The PDK used here is IHP SG13G2 with a modified .lib file: the timing, capacitance and power values were changed, while the .lef, .gds and wire RC files are unchanged. All results below are for the modified .lib, and differ from what the original PDK gives.

--- config.mk ---
export PLATFORM = ihp-sg13g2
export DESIGN_NAME = neuron_mac_seq
export DESIGN_NICKNAME = d
export VERILOG_FILES = /design/src/rtl/neuron_mac_pkg.sv /design/src/rtl/neuron_mac_mul.sv /design/src/rtl/neuron_mac_seq.sv
export SDC_FILE = /design/constraint.sdc
export NUM_CORES = 2
export LEC_CHECK = 0
export BUFFER_PORTS_ARGS = -buffer_cell sg13g2_buf_2
export CAP_MARGIN = 20
export CORE_ASPECT_RATIO = 0.7
export CORE_MARGIN = 20
export CORE_UTILIZATION = 40
export CTS_CLUSTER_DIAMETER = 100
export DETAILED_ROUTE_END_ITERATION = 12
export LIB_FILES = /design/modified/sg13g2_stdcell_typ_1p20V_25C.lib
export PLACE_DENSITY = 0.52
export SYNTH_ARGS = -nofsm -noshare
export SYNTH_HDL_FRONTEND = slang
export SYNTH_SLANG_ARGS = --single-unit
export TNS_END_PERCENT = 1
--- constraint.sdc ---
create_clock -name clk -period 5.8 [get_ports clk]
set_input_delay 0.58 -clock clk [delete_from_list [all_inputs] [get_ports clk]]
set_output_delay 0.58 -clock clk [all_outputs]
set_load 0.1 [all_outputs]
--- src/rtl/neuron_mac_pkg.sv ---
// rtl/neuron_mac_pkg.sv - shared types and sizing helpers for the neuron multiply-accumulate
// FSM states, accumulator/product widths and the Q-format consistency check.
package neuron_mac_pkg;

  typedef enum logic [1:0] {
    ACC   = 2'd0,
    DRAIN = 2'd1,
    ROUND = 2'd2,
    DONE  = 2'd3
  } mac_state_e;

  function automatic int prod_width(input int width);
    return 2 * width;
  endfunction

  // Headroom of clog2(terms) bits means a full vector can never overflow the accumulator.
  function automatic int acc_width(input int width, input int n_taps, input int lanes);
    return 2 * width + $clog2(n_taps * lanes);
  endfunction

  function automatic bit q_format_ok(input int width, input int int_bits, input int frac_bits);
    return (int_bits + frac_bits) == width;
  endfunction

endpackage

--- src/rtl/neuron_mac_mul.sv ---
// rtl/neuron_mac_mul.sv - one lane's registered full-precision signed multiplier
// The product register is the P stage; it only loads on an accepted beat.
module neuron_mac_mul
  import neuron_mac_pkg::*;
#(
  parameter int WIDTH = 32
) (
  input  logic                         clk,
  input  logic                         rst_n,
  input  logic                         en,
  input  logic [WIDTH-1:0]             w,
  input  logic [WIDTH-1:0]             x,
  output logic [prod_width(WIDTH)-1:0] p
);

  localparam int PW = prod_width(WIDTH);

  logic signed [PW-1:0] w_ext;
  logic signed [PW-1:0] x_ext;
  logic signed [PW-1:0] prod;

  // Both operands are widened first so the low PW bits carry the exact signed product.
  always_comb begin
    w_ext = {{WIDTH{w[WIDTH-1]}}, w};
    x_ext = {{WIDTH{x[WIDTH-1]}}, x};
    prod  = w_ext * x_ext;
  end

  always_ff @(posedge clk or negedge rst_n) begin
    if (!rst_n) begin
      p <= '0;
    end else if (en) begin
      p <= prod;
    end
  end

endmodule

--- src/rtl/neuron_mac_seq.sv ---
// rtl/neuron_mac_seq.sv - streamed multi-lane dot product with Q-format rescale and range limiting
// Define NEURON_MAC_SAT_EN to saturate out-of-range results; otherwise they wrap.
module neuron_mac_seq
  import neuron_mac_pkg::*;
#(
  parameter int N_TAPS    = 8,
  parameter int LANES     = 1,
  parameter int WIDTH     = 32,
  parameter int INT_BITS  = 12,
  parameter int FRAC_BITS = 20
) (
  input  logic                           clk,
  input  logic                           rst_n,
  input  logic                           in_valid,
  output logic                           in_ready,
  input  logic [LANES*WIDTH-1:0]         w_in,
  input  logic [LANES*WIDTH-1:0]         x_in,
  input  logic                           in_last,
  output logic                           out_valid,
  input  logic                           out_ready,
  output logic [WIDTH-1:0]               sum,
  output logic                           ovf,
  output logic [$clog2(N_TAPS+1)-1:0]    beats
);

  localparam int PW    = prod_width(WIDTH);
  localparam int ACC_W = acc_width(WIDTH, N_TAPS, LANES);
  localparam int BW    = $clog2(N_TAPS + 1);

  if (!q_format_ok(WIDTH, INT_BITS, FRAC_BITS)) begin : g_qfmt_err
    $error("neuron_mac_seq: INT_BITS + FRAC_BITS must equal WIDTH");
  end

  mac_state_e state_q, state_d;

  logic [LANES-1:0][PW-1:0] prod;
  logic                     p_valid_q;
  logic [ACC_W-1:0]         acc_q;
  logic [ACC_W-1:0]         lane_sum;
  logic [BW-1:0]            cnt_q;
  logic                     accept;
  logic                     term;
  logic                     release_out;

  logic signed [ACC_W-1:0]  shifted;
  logic [ACC_W-WIDTH:0]     hi_bits;
  logic                     ovf_c;
  logic [WIDTH-1:0]         res_c;

  for (genvar i = 0; i < LANES; i++) begin : g_lane
    neuron_mac_mul #(.WIDTH(WIDTH)) u_mul (
      .clk  (clk),
      .rst_n(rst_n),
      .en   (accept),
      .w    (w_in[i*WIDTH +: WIDTH]),
      .x    (x_in[i*WIDTH +: WIDTH]),
      .p    (prod[i])
    );
  end

  always_comb begin
    in_ready    = (state_q == ACC);
    out_valid   = (state_q == DONE);
    accept      = in_valid && in_ready;
    term        = accept && (in_last || (cnt_q == BW'(N_TAPS - 1)));
    release_out = (state_q == DONE) && out_ready;
  end

  always_comb begin
    state_d = state_q;
    case (state_q)
      ACC:     if (term) state_d = DRAIN;
      DRAIN:   state_d = ROUND;
      ROUND:   state_d = DONE;
      DONE:    if (out_ready) state_d = ACC;
      default: state_d = ACC;
    endcase
  end

  always_ff @(posedge clk or negedge rst_n) begin
    if (!rst_n) begin
      state_q <= ACC;
    end else begin
      state_q <= state_d;
    end
  end

  always_comb begin
    lane_sum = '0;
    for (int i = 0; i < LANES; i++) begin
      lane_sum = lane_sum + {{(ACC_W-PW){prod[i][PW-1]}}, prod[i]};
    end
  end

  // In range only when every bit from the result sign upward is a copy of it.
  always_comb begin
    shifted = $signed(acc_q) >>> FRAC_BITS;
    hi_bits = shifted[ACC_W-1:WIDTH-1];
    ovf_c   = !((&hi_bits) || !(|hi_bits));
`ifdef NEURON_MAC_SAT_EN
    if (ovf_c) begin
      res_c = hi_bits[ACC_W-WIDTH] ? {1'b1, {(WIDTH-1){1'b0}}} : {1'b0, {(WIDTH-1){1'b1}}};
    end else begin
      res_c = shifted[WIDTH-1:0];
    end
`else
    res_c = shifted[WIDTH-1:0];
`endif
  end

  always_ff @(posedge clk or negedge rst_n) begin
    if (!rst_n) begin
      p_valid_q <= 1'b0;
      acc_q     <= '0;
      cnt_q     <= '0;
      sum       <= '0;
      ovf       <= 1'b0;
      beats     <= '0;
    end else begin
      p_valid_q <= accept;
      if (release_out) begin
        acc_q <= '0;
        cnt_q <= '0;
      end else begin
        if (p_valid_q) acc_q <= acc_q + lane_sum;
        if (accept)    cnt_q <= cnt_q + 1'b1;
      end
      if (state_q == ROUND) begin
        sum   <= res_c;
        ovf   <= ovf_c;
        beats <= cnt_q;
      end
    end
  end

endmodule

--- ihp-sg13g2_excerpts/config.mk ---
# Some lines of ihp-sg13g2/config.mk
# The design's config.mk overrides what is set with ?=.
export DONT_USE_CELLS += \
sg13g2_lgcp_1 \
sg13g2_sighold \
sg13g2_slgcp_1 \
sg13g2_dfrbp_2
export MIN_ROUTING_LAYER    ?= Metal2
export MAX_ROUTING_LAYER    ?= Metal5
--- ihp-sg13g2_excerpts/tech.lef ---
# Some lines of ihp-sg13g2/lef/sg13g2_tech.lef
LAYER Metal2
  TYPE ROUTING ;
  DIRECTION VERTICAL ;
  PITCH 0.48 ;
  WIDTH 0.20 ;
END Metal2
LAYER Metal3
  TYPE ROUTING ;
  DIRECTION HORIZONTAL ;
  PITCH 0.42 ;
  WIDTH 0.20 ;
END Metal3
LAYER Metal4
  TYPE ROUTING ;
  DIRECTION VERTICAL ;
  PITCH 0.48 ;
  WIDTH 0.20 ;
END Metal4
LAYER Metal5
  TYPE ROUTING ;
  DIRECTION HORIZONTAL ;
  PITCH 0.42 ;
  WIDTH 0.20 ;
END Metal5
# Some lines of ihp-sg13g2/lef/sg13g2_stdcell.lef
SITE CoreSite
  CLASS CORE ;
  SIZE 0.48 BY 3.78 ;
END CoreSite
--- ihp-sg13g2_excerpts/setRC.tcl ---
# Some lines of ihp-sg13g2/setRC.tcl
# kohm/um and pF/um, for estimates until the routed wires are extracted.
set_layer_rc -layer Metal2 -resistance 2.53519E-03 -capacitance 1.69121E-04
set_layer_rc -layer Metal3 -resistance 1.54329E-03 -capacitance 1.82832E-04
set_layer_rc -layer Metal4 -resistance 6.31424E-04 -capacitance 1.66454E-04
set_layer_rc -layer Metal5 -resistance 6.84051E-04 -capacitance 8.57431E-05
set_wire_rc -signal -resistance 2.07259E-03 -capacitance 1.73072E-04
set_wire_rc -clock -resistance 2.48603E-03 -capacitance 1.44812E-04
--- ihp-sg13g2_excerpts/modified/cells.lib ---
/* modified .lib: these are not the original PDK's values */
/* Excerpt of the modified library that the flow read. Cells: for some kinds of gate, the type with
   the most instances after synthesis. Some cells of the worst setup path after synthesis are
   included. Delay tables are given for some arcs of that path, cut to the rows and columns near its
   slews and loads. Of an arc's conditions, only those that set its delay on the path are kept. The
   other tables are samples, cut to their first index points. Everything else is left out. */
/* /design/modified/sg13g2_stdcell_typ_1p20V_25C.lib (modified) */
library (sg13g2_stdcell_typ_1p20V_25C) {
  delay_model : table_lookup;
  capacitive_load_unit (1,pf);
  leakage_power_unit : "1pW";
  time_unit : "1ns";
  voltage_unit : "1V";
  nom_voltage : 1.2;
  power_lut_template (POWER_7x7ds1) {
    variable_1 : input_transition_time;
    variable_2 : total_output_net_capacitance;
  }
  lu_table_template (TIMING_DELAY_7x7ds1) {
    variable_1 : input_net_transition;
    variable_2 : total_output_net_capacitance;
  }
  cell (sg13g2_a21oi_1) {
    area : 9.072;
    cell_leakage_power : 138.517;
    pin (Y) {
      direction : "output";
      function : "!((A1*A2)+B1)";
      max_capacitance : 0.3;
    }
    pin (A1) {
      direction : "input";
      capacitance : 0.00437018;
    }
    pin (A2) {
      direction : "input";
      capacitance : 0.00442176;
    }
    pin (B1) {
      direction : "input";
      capacitance : 0.00417352;
    }
  }
  cell (sg13g2_a221oi_1) {
    area : 14.5152;
    pin (Y) {
      direction : "output";
      function : "!((A1*A2)+(B1*B2)+C1)";
      max_capacitance : 0.3;
      timing () {
        related_pin : "B1";
        timing_sense : negative_unate;
        timing_type : combinational;
        when : "(A1 * !A2 * B2 * !C1)";
        cell_rise (TIMING_DELAY_7x7ds1) {
          index_1 ("0.0186, 0.0966, 0.174");
          index_2 ("0.001, 0.0234, 0.039");
          values ( \
            "0.108797, 0.337704, 0.494517", \
            "0.1392, 0.371583, 0.529076", \
            "0.161408, 0.401185, 0.559074" \
          );
        }
      }
    }
    pin (A1) {
      direction : "input";
      capacitance : 0.0043015;
    }
    pin (A2) {
      direction : "input";
      capacitance : 0.00435358;
    }
    pin (B1) {
      direction : "input";
      capacitance : 0.00424057;
    }
    pin (B2) {
      direction : "input";
      capacitance : 0.00437986;
    }
    pin (C1) {
      direction : "input";
      capacitance : 0.00414106;
    }
  }
  cell (sg13g2_and2_1) {
    area : 9.072;
    cell_leakage_power : 134.858;
    pin (X) {
      direction : "output";
      function : "(A*B)";
      max_capacitance : 0.3;
      timing () {
        related_pin : "A";
        timing_sense : positive_unate;
        timing_type : combinational;
        cell_rise (TIMING_DELAY_7x7ds1) {
          index_1 ("0.0186, 0.0966, 0.174");
          index_2 ("0.001, 0.0234, 0.039");
          values ( \
            "0.0742532, 0.151292, 0.200239", \
            "0.110306, 0.188434, 0.237297", \
            "0.133964, 0.213018, 0.262134" \
          );
        }
      }
    }
    pin (A) {
      direction : "input";
      capacitance : 0.00312735;
    }
    pin (B) {
      direction : "input";
      capacitance : 0.00311943;
    }
  }
  cell (sg13g2_buf_1) {
    area : 7.2576;
    cell_leakage_power : 165.475;
    pin (X) {
      direction : "output";
      function : "A";
      max_capacitance : 0.3;
    }
    pin (A) {
      direction : "input";
      capacitance : 0.00226339;
    }
  }
  cell (sg13g2_buf_4) {
    area : 14.5152;
    pin (X) {
      direction : "output";
      function : "A";
      max_capacitance : 1.2;
      timing () {
        related_pin : "A";
        timing_sense : positive_unate;
        timing_type : combinational;
        cell_rise (TIMING_DELAY_7x7ds1) {
          index_1 ("0.0186, 0.0966");
          index_2 ("0.001, 0.0936");
          values ( \
            "0.0559815, 0.115713", \
            "0.088924, 0.14959" \
          );
        }
      }
    }
    pin (A) {
      direction : "input";
      capacitance : 0.00370215;
    }
  }
  cell (sg13g2_dfrbpq_1) {
    area : 48.9888;
    cell_leakage_power : 418.623;
    pin (Q) {
      direction : "output";
      function : "IQ";
      max_capacitance : 0.3;
      timing () {
        related_pin : "CLK";
        timing_sense : non_unate;
        timing_type : rising_edge;
        cell_rise (TIMING_DELAY_7x7ds1) {
          index_1 ("0.0186, 0.0966");
          index_2 ("0.001, 0.0234, 0.039");
          values ( \
            "0.106292, 0.150658, 0.180113", \
            "0.13184, 0.176597, 0.206131" \
          );
        }
      }
    }
    pin (CLK) {
      direction : "input";
      capacitance : 0.00337901;
    }
    pin (D) {
      direction : "input";
      capacitance : 0.00173194;
    }
    pin (RESET_B) {
      direction : "input";
      capacitance : 0.00620573;
    }
    ff (IQ,IQN) {
      clear : "RESET_B'";
      clocked_on : "CLK";
      next_state : "D";
    }
  }
  cell (sg13g2_inv_1) {
    area : 5.4432;
    cell_leakage_power : 94.5048;
    pin (Y) {
      direction : "output";
      function : "!(A)";
      max_capacitance : 0.3;
      timing () {
        related_pin : "A";
        timing_sense : negative_unate;
        timing_type : combinational;
        cell_rise (TIMING_DELAY_7x7ds1) {
          index_1 ("0.0186, 0.0966");
          index_2 ("0.001, 0.0234");
          values ( \
            "0.0166574, 0.0687665", \
            "0.0322651, 0.103177" \
          );
        }
      }
    }
    pin (A) {
      direction : "input";
      capacitance : 0.00389973;
    }
  }
  cell (sg13g2_mux2_1) {
    area : 18.144;
    cell_leakage_power : 374.435;
    pin (X) {
      direction : "output";
      function : "(!S*A0)+(S*A1)";
      max_capacitance : 0.3;
      timing () {
        related_pin : "A0";
        timing_sense : positive_unate;
        timing_type : combinational;
        cell_rise (TIMING_DELAY_7x7ds1) {
          index_1 ("0.0186, 0.0966, 0.174");
          index_2 ("0.001, 0.0234, 0.039");
          values ( \
            "0.0660981, 0.125182, 0.16232", \
            "0.0958103, 0.155173, 0.192392", \
            "0.116029, 0.176139, 0.213477" \
          );
        }
      }
    }
    pin (A0) {
      direction : "input";
      capacitance : 0.00294738;
    }
    pin (A1) {
      direction : "input";
      capacitance : 0.00305769;
    }
    pin (S) {
      direction : "input";
      capacitance : 0.00535333;
    }
  }
  cell (sg13g2_nand2_1) {
    area : 7.2576;
    cell_leakage_power : 87.7452;
    pin (Y) {
      direction : "output";
      function : "!(A*B)";
      max_capacitance : 0.3;
      timing () {
        related_pin : "B";
        timing_sense : negative_unate;
        timing_type : combinational;
        cell_fall (TIMING_DELAY_7x7ds1) {
          index_1 ("0.0186, 0.0966, 0.174");
          index_2 ("0.001, 0.0234");
          values ( \
            "0.0213871, 0.0781867", \
            "0.0364136, 0.100687", \
            "0.0451224, 0.119779" \
          );
        }
      }
      internal_power () {
        related_pin : "B";
        rise_power (POWER_7x7ds1) {
          index_1 ("0.0186, 0.0966, 0.174");
          index_2 ("0.001, 0.0234");
          values ( \
            "0.00153452, 0.00165058", \
            "0.00141451, 0.0015435", \
            "0.00150603, 0.00149498" \
          );
        }
      }
    }
    pin (A) {
      direction : "input";
      capacitance : 0.00360741;
    }
    pin (B) {
      direction : "input";
      capacitance : 0.00372265;
    }
  }
  cell (sg13g2_nor2_1) {
    area : 7.2576;
    cell_leakage_power : 74.6312;
    pin (Y) {
      direction : "output";
      function : "!(A+B)";
      max_capacitance : 0.3;
    }
    pin (A) {
      direction : "input";
      capacitance : 0.00413532;
    }
    pin (B) {
      direction : "input";
      capacitance : 0.00396992;
    }
  }
  cell (sg13g2_nor2_2) {
    area : 10.8864;
    pin (Y) {
      direction : "output";
      function : "!(A+B)";
      max_capacitance : 0.3;
      timing () {
        related_pin : "B";
        timing_sense : negative_unate;
        timing_type : combinational;
        cell_rise (TIMING_DELAY_7x7ds1) {
          index_1 ("0.0186, 0.0966, 0.174");
          index_2 ("0.001, 0.0234, 0.039");
          values ( \
            "0.0208108, 0.0665425, 0.0971333", \
            "0.0345619, 0.0892721, 0.12055", \
            "0.0416378, 0.108281, 0.142325" \
          );
        }
      }
    }
    pin (A) {
      direction : "input";
      capacitance : 0.00789252;
    }
    pin (B) {
      direction : "input";
      capacitance : 0.00762188;
    }
  }
  cell (sg13g2_o21ai_1) {
    area : 9.072;
    cell_leakage_power : 116.509;
    pin (Y) {
      direction : "output";
      function : "!((A1+A2)*B1)";
      max_capacitance : 0.3;
      timing () {
        related_pin : "A1";
        timing_sense : negative_unate;
        timing_type : combinational;
        cell_fall (TIMING_DELAY_7x7ds1) {
          index_1 ("0.0186, 0.0966, 0.174");
          index_2 ("0.001, 0.0234, 0.039");
          values ( \
            "0.0528307, 0.161178, 0.234949", \
            "0.0834619, 0.201273, 0.275578", \
            "0.10247, 0.23518, 0.31242" \
          );
        }
      }
      internal_power () {
        related_pin : "B1";
        rise_power (POWER_7x7ds1) {
          index_1 ("0.0186, 0.0966");
          index_2 ("0.001, 0.0234");
          values ( \
            "0.00113925, 0.00148473", \
            "0.00103608, 0.00132595" \
          );
        }
      }
    }
    pin (A1) {
      direction : "input";
      capacitance : 0.00377614;
    }
    pin (A2) {
      direction : "input";
      capacitance : 0.00374147;
    }
    pin (B1) {
      direction : "input";
      capacitance : 0.00359479;
    }
  }
  cell (sg13g2_or2_1) {
    area : 9.072;
    cell_leakage_power : 132.129;
    pin (X) {
      direction : "output";
      function : "(A+B)";
      max_capacitance : 0.3;
    }
    pin (A) {
      direction : "input";
      capacitance : 0.00380188;
    }
    pin (B) {
      direction : "input";
      capacitance : 0.00353756;
    }
  }
  cell (sg13g2_or2_2) {
    area : 10.8864;
    pin (X) {
      direction : "output";
      function : "(A+B)";
      max_capacitance : 0.6;
      timing () {
        related_pin : "B";
        timing_sense : positive_unate;
        timing_type : combinational;
        cell_rise (TIMING_DELAY_7x7ds1) {
          index_1 ("0.174, 0.3294");
          index_2 ("0.001, 0.0468");
          values ( \
            "0.0937824, 0.14798", \
            "0.121288, 0.178759" \
          );
        }
      }
    }
    pin (A) {
      direction : "input";
      capacitance : 0.00378238;
    }
    pin (B) {
      direction : "input";
      capacitance : 0.00351679;
    }
  }
  cell (sg13g2_xnor2_1) {
    area : 14.5152;
    cell_leakage_power : 229.825;
    pin (Y) {
      direction : "output";
      function : "!(A^B)";
      max_capacitance : 0.3;
      timing () {
        related_pin : "B";
        timing_sense : positive_unate;
        timing_type : combinational;
        when : "A";
        cell_rise (TIMING_DELAY_7x7ds1) {
          index_1 ("0.0186, 0.0966");
          index_2 ("0.001, 0.0234");
          values ( \
            "0.0442467, 0.0876824", \
            "0.0652151, 0.10963" \
          );
        }
      }
      internal_power () {
        related_pin : "B";
        rise_power (POWER_7x7ds1) {
          index_1 ("0.0186, 0.0966, 0.174");
          index_2 ("0.001, 0.0234");
          values ( \
            "0.00859103, 0.00855533", \
            "0.00822687, 0.00839713", \
            "0.00823289, 0.00841218" \
          );
        }
      }
    }
    pin (A) {
      direction : "input";
      capacitance : 0.00573423;
    }
    pin (B) {
      direction : "input";
      capacitance : 0.00519008;
    }
  }
}
Results with the modified .lib:
== Yosys cells after proc, flatten, opt, wreduce, memory -nomap -nowiden ==
Index checks and enable logic that the tools add are counted.
Storage, ports and cells
  input bits: 69
  flip-flop bits (word level): 175
  word-level logic and storage cells: 37
  output and inout bits: 39
Operators by class
  reduce and logical (&&, ||, !) cells: 13
  multipliers: 1
  mux-type cells: 7
  add/sub/neg operators: 2
  equality and inequality tests: 6
Operators by type and width (count)
  $mux W67: 2
  $add A67 B67 Y67: 1
  $mul A32 B32 Y64: 1
  $reduce_and A16 Y1: 1
  $reduce_or A16 Y1: 1
  $mux W4: 2
  $pmux W2 S4: 1
  $add A4 B1 Y4 const B: 1
  $eq A2 B2 Y1 const B: 2
  $eq A4 B3 Y1 const B: 1
  $mux W2: 2
  $ne A2 B1 Y1 const B: 2
  $reduce_bool A2 Y1: 2
  $logic_and A1 B1 Y1: 3
  $eq A2 B1 Y1 const B: 1
  $logic_not A1 Y1: 2
  $logic_not A2 Y1: 1
  $logic_or A1 B1 Y1: 2
  $reduce_and A2 Y1: 1

== Logic depth before layout (Yosys ltp) ==
  depth in word-level cells: 5
  gate-level depth with buffers: 48
  mapped depth without buffers: 36

== Cells and area by module ==
A second synthesis with hierarchy kept.
Second synthesis, totals
  cells, all modules: 10327
  area total of the unflattened synthesis: 112900.0 sq um
By module, submodules not included
  neuron_mac_mul: seq. area each 3135.3 sq um, times used 1, area each 97175.1 sq um, cells an instance 9163
  neuron_mac_seq: seq. area each 5437.8 sq um, times used 1, area each 15724.9 sq um, cells an instance 1164

== Worst setup path after synthesis ==
Ideal clock, no wire load.
  kind: in2reg
  start: input x_in[28]
  end: register g_lane[0].u_mul.p[63]
  path buffers: 6
  slack: 0.268 ns
  data arrival time: 5.443 ns
  library setup time: 0.089 ns
  stages on the path: 42
  required time: 5.711 ns
  cell sequence: buf_2 buf_8 buf_8 buf_8 nand2_1 o21ai_1 xor2_1 xnor2_1 buf_4 a21oi_1 o21ai_1 a22oi_1 a21oi_2 a21o_1 a221oi_1 nand2b_1 a221oi_1 a21o_1 [6 not listed] a21oi_1 o21ai_1 a21oi_1 a221oi_1 and2_2 a21oi_2 nor2_2 o21ai_1 a22oi_1 o21ai_1 a21o_2 a21o_1 a221oi_1 or2_2 a21oi_2 o21ai_1 xnor2_1 o21ai_1
Between the ends
  longest elaborated chain between the ends: 1
Ends and longest elaborated chain
  from (decl): line neuron_mac_seq.sv:17  | input logic [LANES*WIDTH-1:0] x_in,
  $mul A32 B32 Y64: line neuron_mac_mul.sv:26  | prod = w_ext * x_ext;
  to (signal assigned): line neuron_mac_mul.sv:33  | p <= prod;
  to (decl): line neuron_mac_mul.sv:13  | output logic [prod_width(WIDTH)-1:0] p
Every way passes these cells.
A chain may end at the register's enable or synchronous reset.

== Worst setup path in the final report ==
  start: input x_in[17]
  end: register g_lane[0].u_mul.p[63]
The elaborated chain is that of the path after synthesis.

== The excerpt's cells in the synthesized netlist ==
Instances and area
  nand2_1: count 1842, total area 13368.5 sq um
  xnor2_1: count 1618, total area 23485.6 sq um
  o21ai_1: count 1085, total area 9843.1 sq um
  nor2_1: count 725, total area 5261.8 sq um
  buf_1: count 631, total area 4579.5 sq um
  a21oi_1: count 595, total area 5397.8 sq um
  and2_1: count 245, total area 2222.6 sq um
  inv_1: count 215, total area 1170.3 sq um
  or2_1: count 204, total area 1850.7 sq um
  dfrbpq_1: count 175, total area 8573.0 sq um
  buf_4: count 157, total area 2278.9 sq um
  mux2_1: count 85, total area 1542.2 sq um
  a221oi_1: count 80, total area 1161.2 sq um
  nor2_2: count 2, total area 21.8 sq um
  or2_2: count 2, total area 21.8 sq um
  types not in the excerpt (26): count 2757, total area 32769.0 sq um
  total: count 10418, total area 113547.9 sq um

== Worst setup path after synthesis, arc by arc ==
Ideal clock, no wire load.
Start of the path
  kind: in2reg
  input arrival: 0.5800 ns
Arcs
  buf_2: pins A to X, transitions rise to rise, input transition 0.0000 ns, fanout 2, load capacitance 0.0132 pF, arc delay 0.0519 ns
  buf_8: pins A to X, transitions rise to rise, input transition 0.0300 ns, fanout 10, load capacitance 0.0440 pF, arc delay 0.0618 ns
  buf_8: pins A to X, transitions rise to rise, input transition 0.0281 ns, fanout 10, load capacitance 0.0448 pF, arc delay 0.0614 ns
  buf_8: pins A to X, transitions rise to rise, input transition 0.0284 ns, fanout 10, load capacitance 0.0373 pF, arc delay 0.0591 ns
  nand2_1: pins B to Y, transitions rise to fall, input transition 0.0255 ns, fanout 2, load capacitance 0.0092 pF, arc delay 0.0438 ns
  o21ai_1: pins A2 to Y, transitions fall to rise, input transition 0.0413 ns, fanout 3, load capacitance 0.0137 pF, arc delay 0.1796 ns
  xor2_1: pins A to X, transitions rise to rise, input transition 0.1942 ns, fanout 1, load capacitance 0.0052 pF, arc delay 0.1061 ns
  xnor2_1: pins B to Y, transitions rise to rise, input transition 0.0559 ns, fanout 1, load capacitance 0.0039 pF, arc delay 0.0599 ns
  buf_4: pins A to X, transitions rise to rise, input transition 0.0441 ns, fanout 6, load capacitance 0.0238 pF, arc delay 0.0815 ns
  a21oi_1: pins B1 to Y, transitions rise to fall, input transition 0.0329 ns, fanout 2, load capacitance 0.0075 pF, arc delay 0.0487 ns
  o21ai_1: pins A1 to Y, transitions fall to rise, input transition 0.0902 ns, fanout 3, load capacitance 0.0110 pF, arc delay 0.1876 ns
  a22oi_1: pins A1 to Y, transitions rise to fall, input transition 0.1670 ns, fanout 2, load capacitance 0.0118 pF, arc delay 0.1747 ns
  [18 not listed]
  nor2_2: pins B to Y, transitions fall to rise, input transition 0.0622 ns, fanout 2, load capacitance 0.0078 pF, arc delay 0.0438 ns
  o21ai_1: pins A1 to Y, transitions rise to fall, input transition 0.0383 ns, fanout 2, load capacitance 0.0082 pF, arc delay 0.0964 ns
  a22oi_1: pins A2 to Y, transitions fall to rise, input transition 0.0786 ns, fanout 2, load capacitance 0.0078 pF, arc delay 0.1428 ns
  o21ai_1: pins A1 to Y, transitions rise to fall, input transition 0.1237 ns, fanout 1, load capacitance 0.0042 pF, arc delay 0.1074 ns
  a21o_2: pins A2 to X, transitions fall to fall, input transition 0.0632 ns, fanout 3, load capacitance 0.0119 pF, arc delay 0.1852 ns
  a21o_1: pins A2 to X, transitions fall to fall, input transition 0.0507 ns, fanout 1, load capacitance 0.0042 pF, arc delay 0.1400 ns
  a221oi_1: pins B1 to Y, transitions fall to rise, input transition 0.0359 ns, fanout 2, load capacitance 0.0094 pF, arc delay 0.2013 ns
  or2_2: pins B to X, transitions rise to rise, input transition 0.2121 ns, fanout 2, load capacitance 0.0122 pF, arc delay 0.1140 ns
  a21oi_2: pins A1 to Y, transitions rise to fall, input transition 0.0336 ns, fanout 1, load capacitance 0.0035 pF, arc delay 0.0535 ns
  o21ai_1: pins A2 to Y, transitions fall to rise, input transition 0.0525 ns, fanout 1, load capacitance 0.0052 pF, arc delay 0.1157 ns
  xnor2_1: pins B to Y, transitions rise to fall, input transition 0.1048 ns, fanout 1, load capacitance 0.0035 pF, arc delay 0.0529 ns
  o21ai_1: pins A2 to Y, transitions fall to rise, input transition 0.0290 ns, fanout 1, load capacitance 0.0017 pF, arc delay 0.0770 ns
At the end point
  data arrival time: 5.4429 ns
  required time: 5.7106 ns
  slack: 0.2677 ns

Results with the modified .lib:
==> qor.yml <==
outcome:
  status: "finished, violations left"
  violations: "fanout limit, setup timing"
detailed_routing:
  first_iter_violations: 3855
  vias: 74200
  wl_per_cell_um: 25.2
  route.detailed.drc: 0
  vias_per_cell: 6.02
  drt_pass1_iterations: 5
  wirelength_um: 311000
  postRouteAntennaNets: 0
global_routing:
  grt_antenna_before_repair: 2
  grt_pass1_wl_um: 467000
  first_global_vias: 70600
  grt_max_degree: 17
  grt_remaining_overflow: 0
  grt_usage: 0.116
layout:
  drive_gt1_frac: 0.0773
  area_growth_pct: 15.5
  finalInstanceArea_mm2: 0.131
  fillers: 18200
  finalNetCount: 12400
  final_cells: 12300
  diodes: 0
critical_path:
  path_class: "in2reg"
  critPathMaxFanout: 8
  crit_required_ns: 5.94
  crit_arrival_ns: 6.04
  slowest_stage: "o21ai_1"
  end_kind: "register"
  worstSetupStartpointType: "input pin"
  crit_top_cell: "o21ai_1"
  cpPeakStageDelay_ns: 0.27
floorplanning:
  initial_utilization: 0.403
  tap_cells: 0
  chipWidth_um: 677
  rows: 117
  ios: 108
  fp.dieArea_mm2: 0.329
  die_y_um: 486
  fp.coreArea_mm2: 0.281
yosys:
  ys_seq_area_frac: 0.0755
  avgSynthCellArea_um2: 10.9
  synth_cell_types: 41
  yosysTopAreaCellShare: 0.207
  netlist_area_mm2: 0.114
  synth_area_leaders: "xnor2_1 (21%), nand2_1 (12%), o21ai_1 (8.7%)"
  synth_cells: 10400
  synth_seq_cells: 175
  synth_top_area_cell: "xnor2_1"
  yosysWarningCount: 1
  synth.net_count: 10500
placed_design:
  place_congestion: 0.509
  placed_area_mm2: 0.125
  port_buffers: 107
  dp_hpwl_um: 269000
  placed_cells: 12000
sta:
  timing.fmax_mhz: 169
  fin_crit_sh: 1.02
  slew_violations: 0
  drv_fanout: 1
  hold_violations: 0
  finalSetupViolCount: 4
  min_period_ns: 5.91
  skew_ns: 0.0126
  maxSlewHeadroom: 0.719
  fin_ws_ns: -0.107
  rsz0062_at_grt: "yes"
  tightest_slew_ns: 0.705
clock_tree:
  cts_num_sinks: 175
  cts_buffer_depth: 3
  cts_tree: "built"
  cts_max_level: 5
  clk_latency_ns: 0.23
  hold_buffers: 0
  cts_buffers: 49
  cts-root-buf: "buf_16"
  path_clk_slew_ns: 0.02
flow_run:
  max_cap_viol_count: 0
worst_hold_path:
  hold_path_class: "reg2reg"
-- worst paths after layout --
check / from / endpoint / slack (ns) / depth (start not counted)
worst max-delay path: x_in[17] / g_lane[0].u_mul.p[63] / -0.11 / 46
min in group asynchronous: rst_n / sum[3] / 0.52 / 1
worst min register to register: sum[15] / sum[15] / 0.20 / 2
max in group asynchronous: rst_n / acc_q[62] / 3.96 / 8
worst min-delay path: sum[15] / sum[15] / 0.20 / 2
worst max register to register: g_lane[0].u_mul.p[0] / acc_q[65] / 0.45 / 39
-- through the flow --
stage / hold slack, ns / setup slack, ns / util / setup TNS, ns
6_report: 0.205 / -0.107 / 0.466 / -0.226
5_1_grt: 0.215 / -0.410 / 0.466 / -3.53
4_1_cts: 0.208 / -0.0706 / 0.456 / -0.139
3_5_place_dp: 0.204 / -0.589 / 0.444 / -1.18
3_3_place_gp: 0.203 / -0.586 / 0.444 / -1.03
2_1_floorplan: 0.194 / 0.268 / - / 0
-- synth_stat cells --
master	n
nand2b_1	214
buf_1	631
or2_2	2
nand4_1	265
and3_2	2
or4_1	13
xnor2_1	1618
nand3b_1	43
or3_1	72
buf_8	72
a21o_1	270
nor4_2	1
nor2_2	2
nor3_1	152
mux4_1	2
xor2_1	605
nand3_1	209
inv_1	215
nor2b_1	117
and4_1	27
buf_2	217
nand2_2	3
a21o_2	4
and2_1	245
mux2_1	85
dfrbpq_1	175
a221oi_1	80
a22oi_1	311
a21oi_1	595
a21oi_2	26
and2_2	1
o21ai_1	1085
nor2_1	725
nor4_1	42
and3_1	82
nand2_1	1842
nor3_2	1
inv_2	2
buf_16	4
buf_4	157
or2_1	204
-- metal layers --
metal,wire length (um),share of wire,global-route usage
Metal4,13500,0.044,0.00407
Metal2,148000,0.48,0.256
Metal3,148000,0.48,0.207
Metal5,1140,0.0037,0.000973
-- worst max-delay path, delay by kind of cell --
kind                      cells  cell delay [ns]
and+or+nand+nor               5             0.50
AOI/OAI and AO/OA            28             3.78
buffers and inverters        11             1.04
xor gates and xnor gates      2             0.12
-- cells in the final DEF (no fill, tap or decap), types with 36 or more instances in the layout --
cell type | synthesis | routed
or2_1 | 204 | 204
dfrbpq_1 | 175 | 175
nand3b_1 | 43 | 43
nor2b_1 | 117 | 116
nor2_1 | 725 | 722
xnor2_1 | 1618 | 1618
nand2b_1 | 214 | 213
a22oi_1 | 311 | 311
mux2_1 | 85 | 85
buf_1 | 631 | 2152
a21oi_1 | 595 | 558
a221oi_1 | 80 | 80
and2_1 | 245 | 241
or3_1 | 72 | 72
buf_2 | 217 | 528
nand3_1 | 209 | 209
xor2_1 | 605 | 605
and3_1 | 82 | 81
inv_1 | 215 | 215
nand4_1 | 265 | 265
buf_16 | 4 | 63
buf_4 | 157 | 122
nor4_1 | 42 | 36
nor3_1 | 152 | 149
a21o_1 | 270 | 264
o21ai_1 | 1085 | 1085
buf_8 | 72 | 126
a21oi_2 | 26 | 63
nand2_1 | 1842 | 1836
-- registers in the layout, summed over array words and instances (netlist names) --
name / cells
acc_q: 67
g_lane.u_mul.p: 64
sum: 32
beats: 4
cnt_q: 4
state_q: 2
ovf: 1
p_valid_q: 1
-- area by class of cell --
class / instances / area, um^2 / share of cell area
repair buffers: 2927 / 25600 / 0.195
clock buffers: 64 / 2440 / 0.0186
multi-input cells: 8945 / 93400 / 0.712
flip-flops and latches: 175 / 8570 / 0.0653
inverters: 217 / 1180 / 0.00903
-- timing repair --
action / in CTS / in global routing
pin swaps: 83 / 263
setup buffers: 91 / 201
endpoints found under the setup margin: 2 / 25
resized for setup: 28 / 213
-- cell families (layout without fill, tap and decap cells) --
family          after synthesis  in the layout  share of synthesized area
simple gates               4264           4264                      0.313
compound gates             2371           2371                      0.208
xor+xnor                   2223           2223                      0.284
buf+inv                    1298           3208                      0.105
flops                       175            175                     0.0755
mux                          87             87                     0.0143
Power is left out: the tool's default activity adds up to more than one toggle a clock period on the data nets, which glitch-free logic cannot reach.
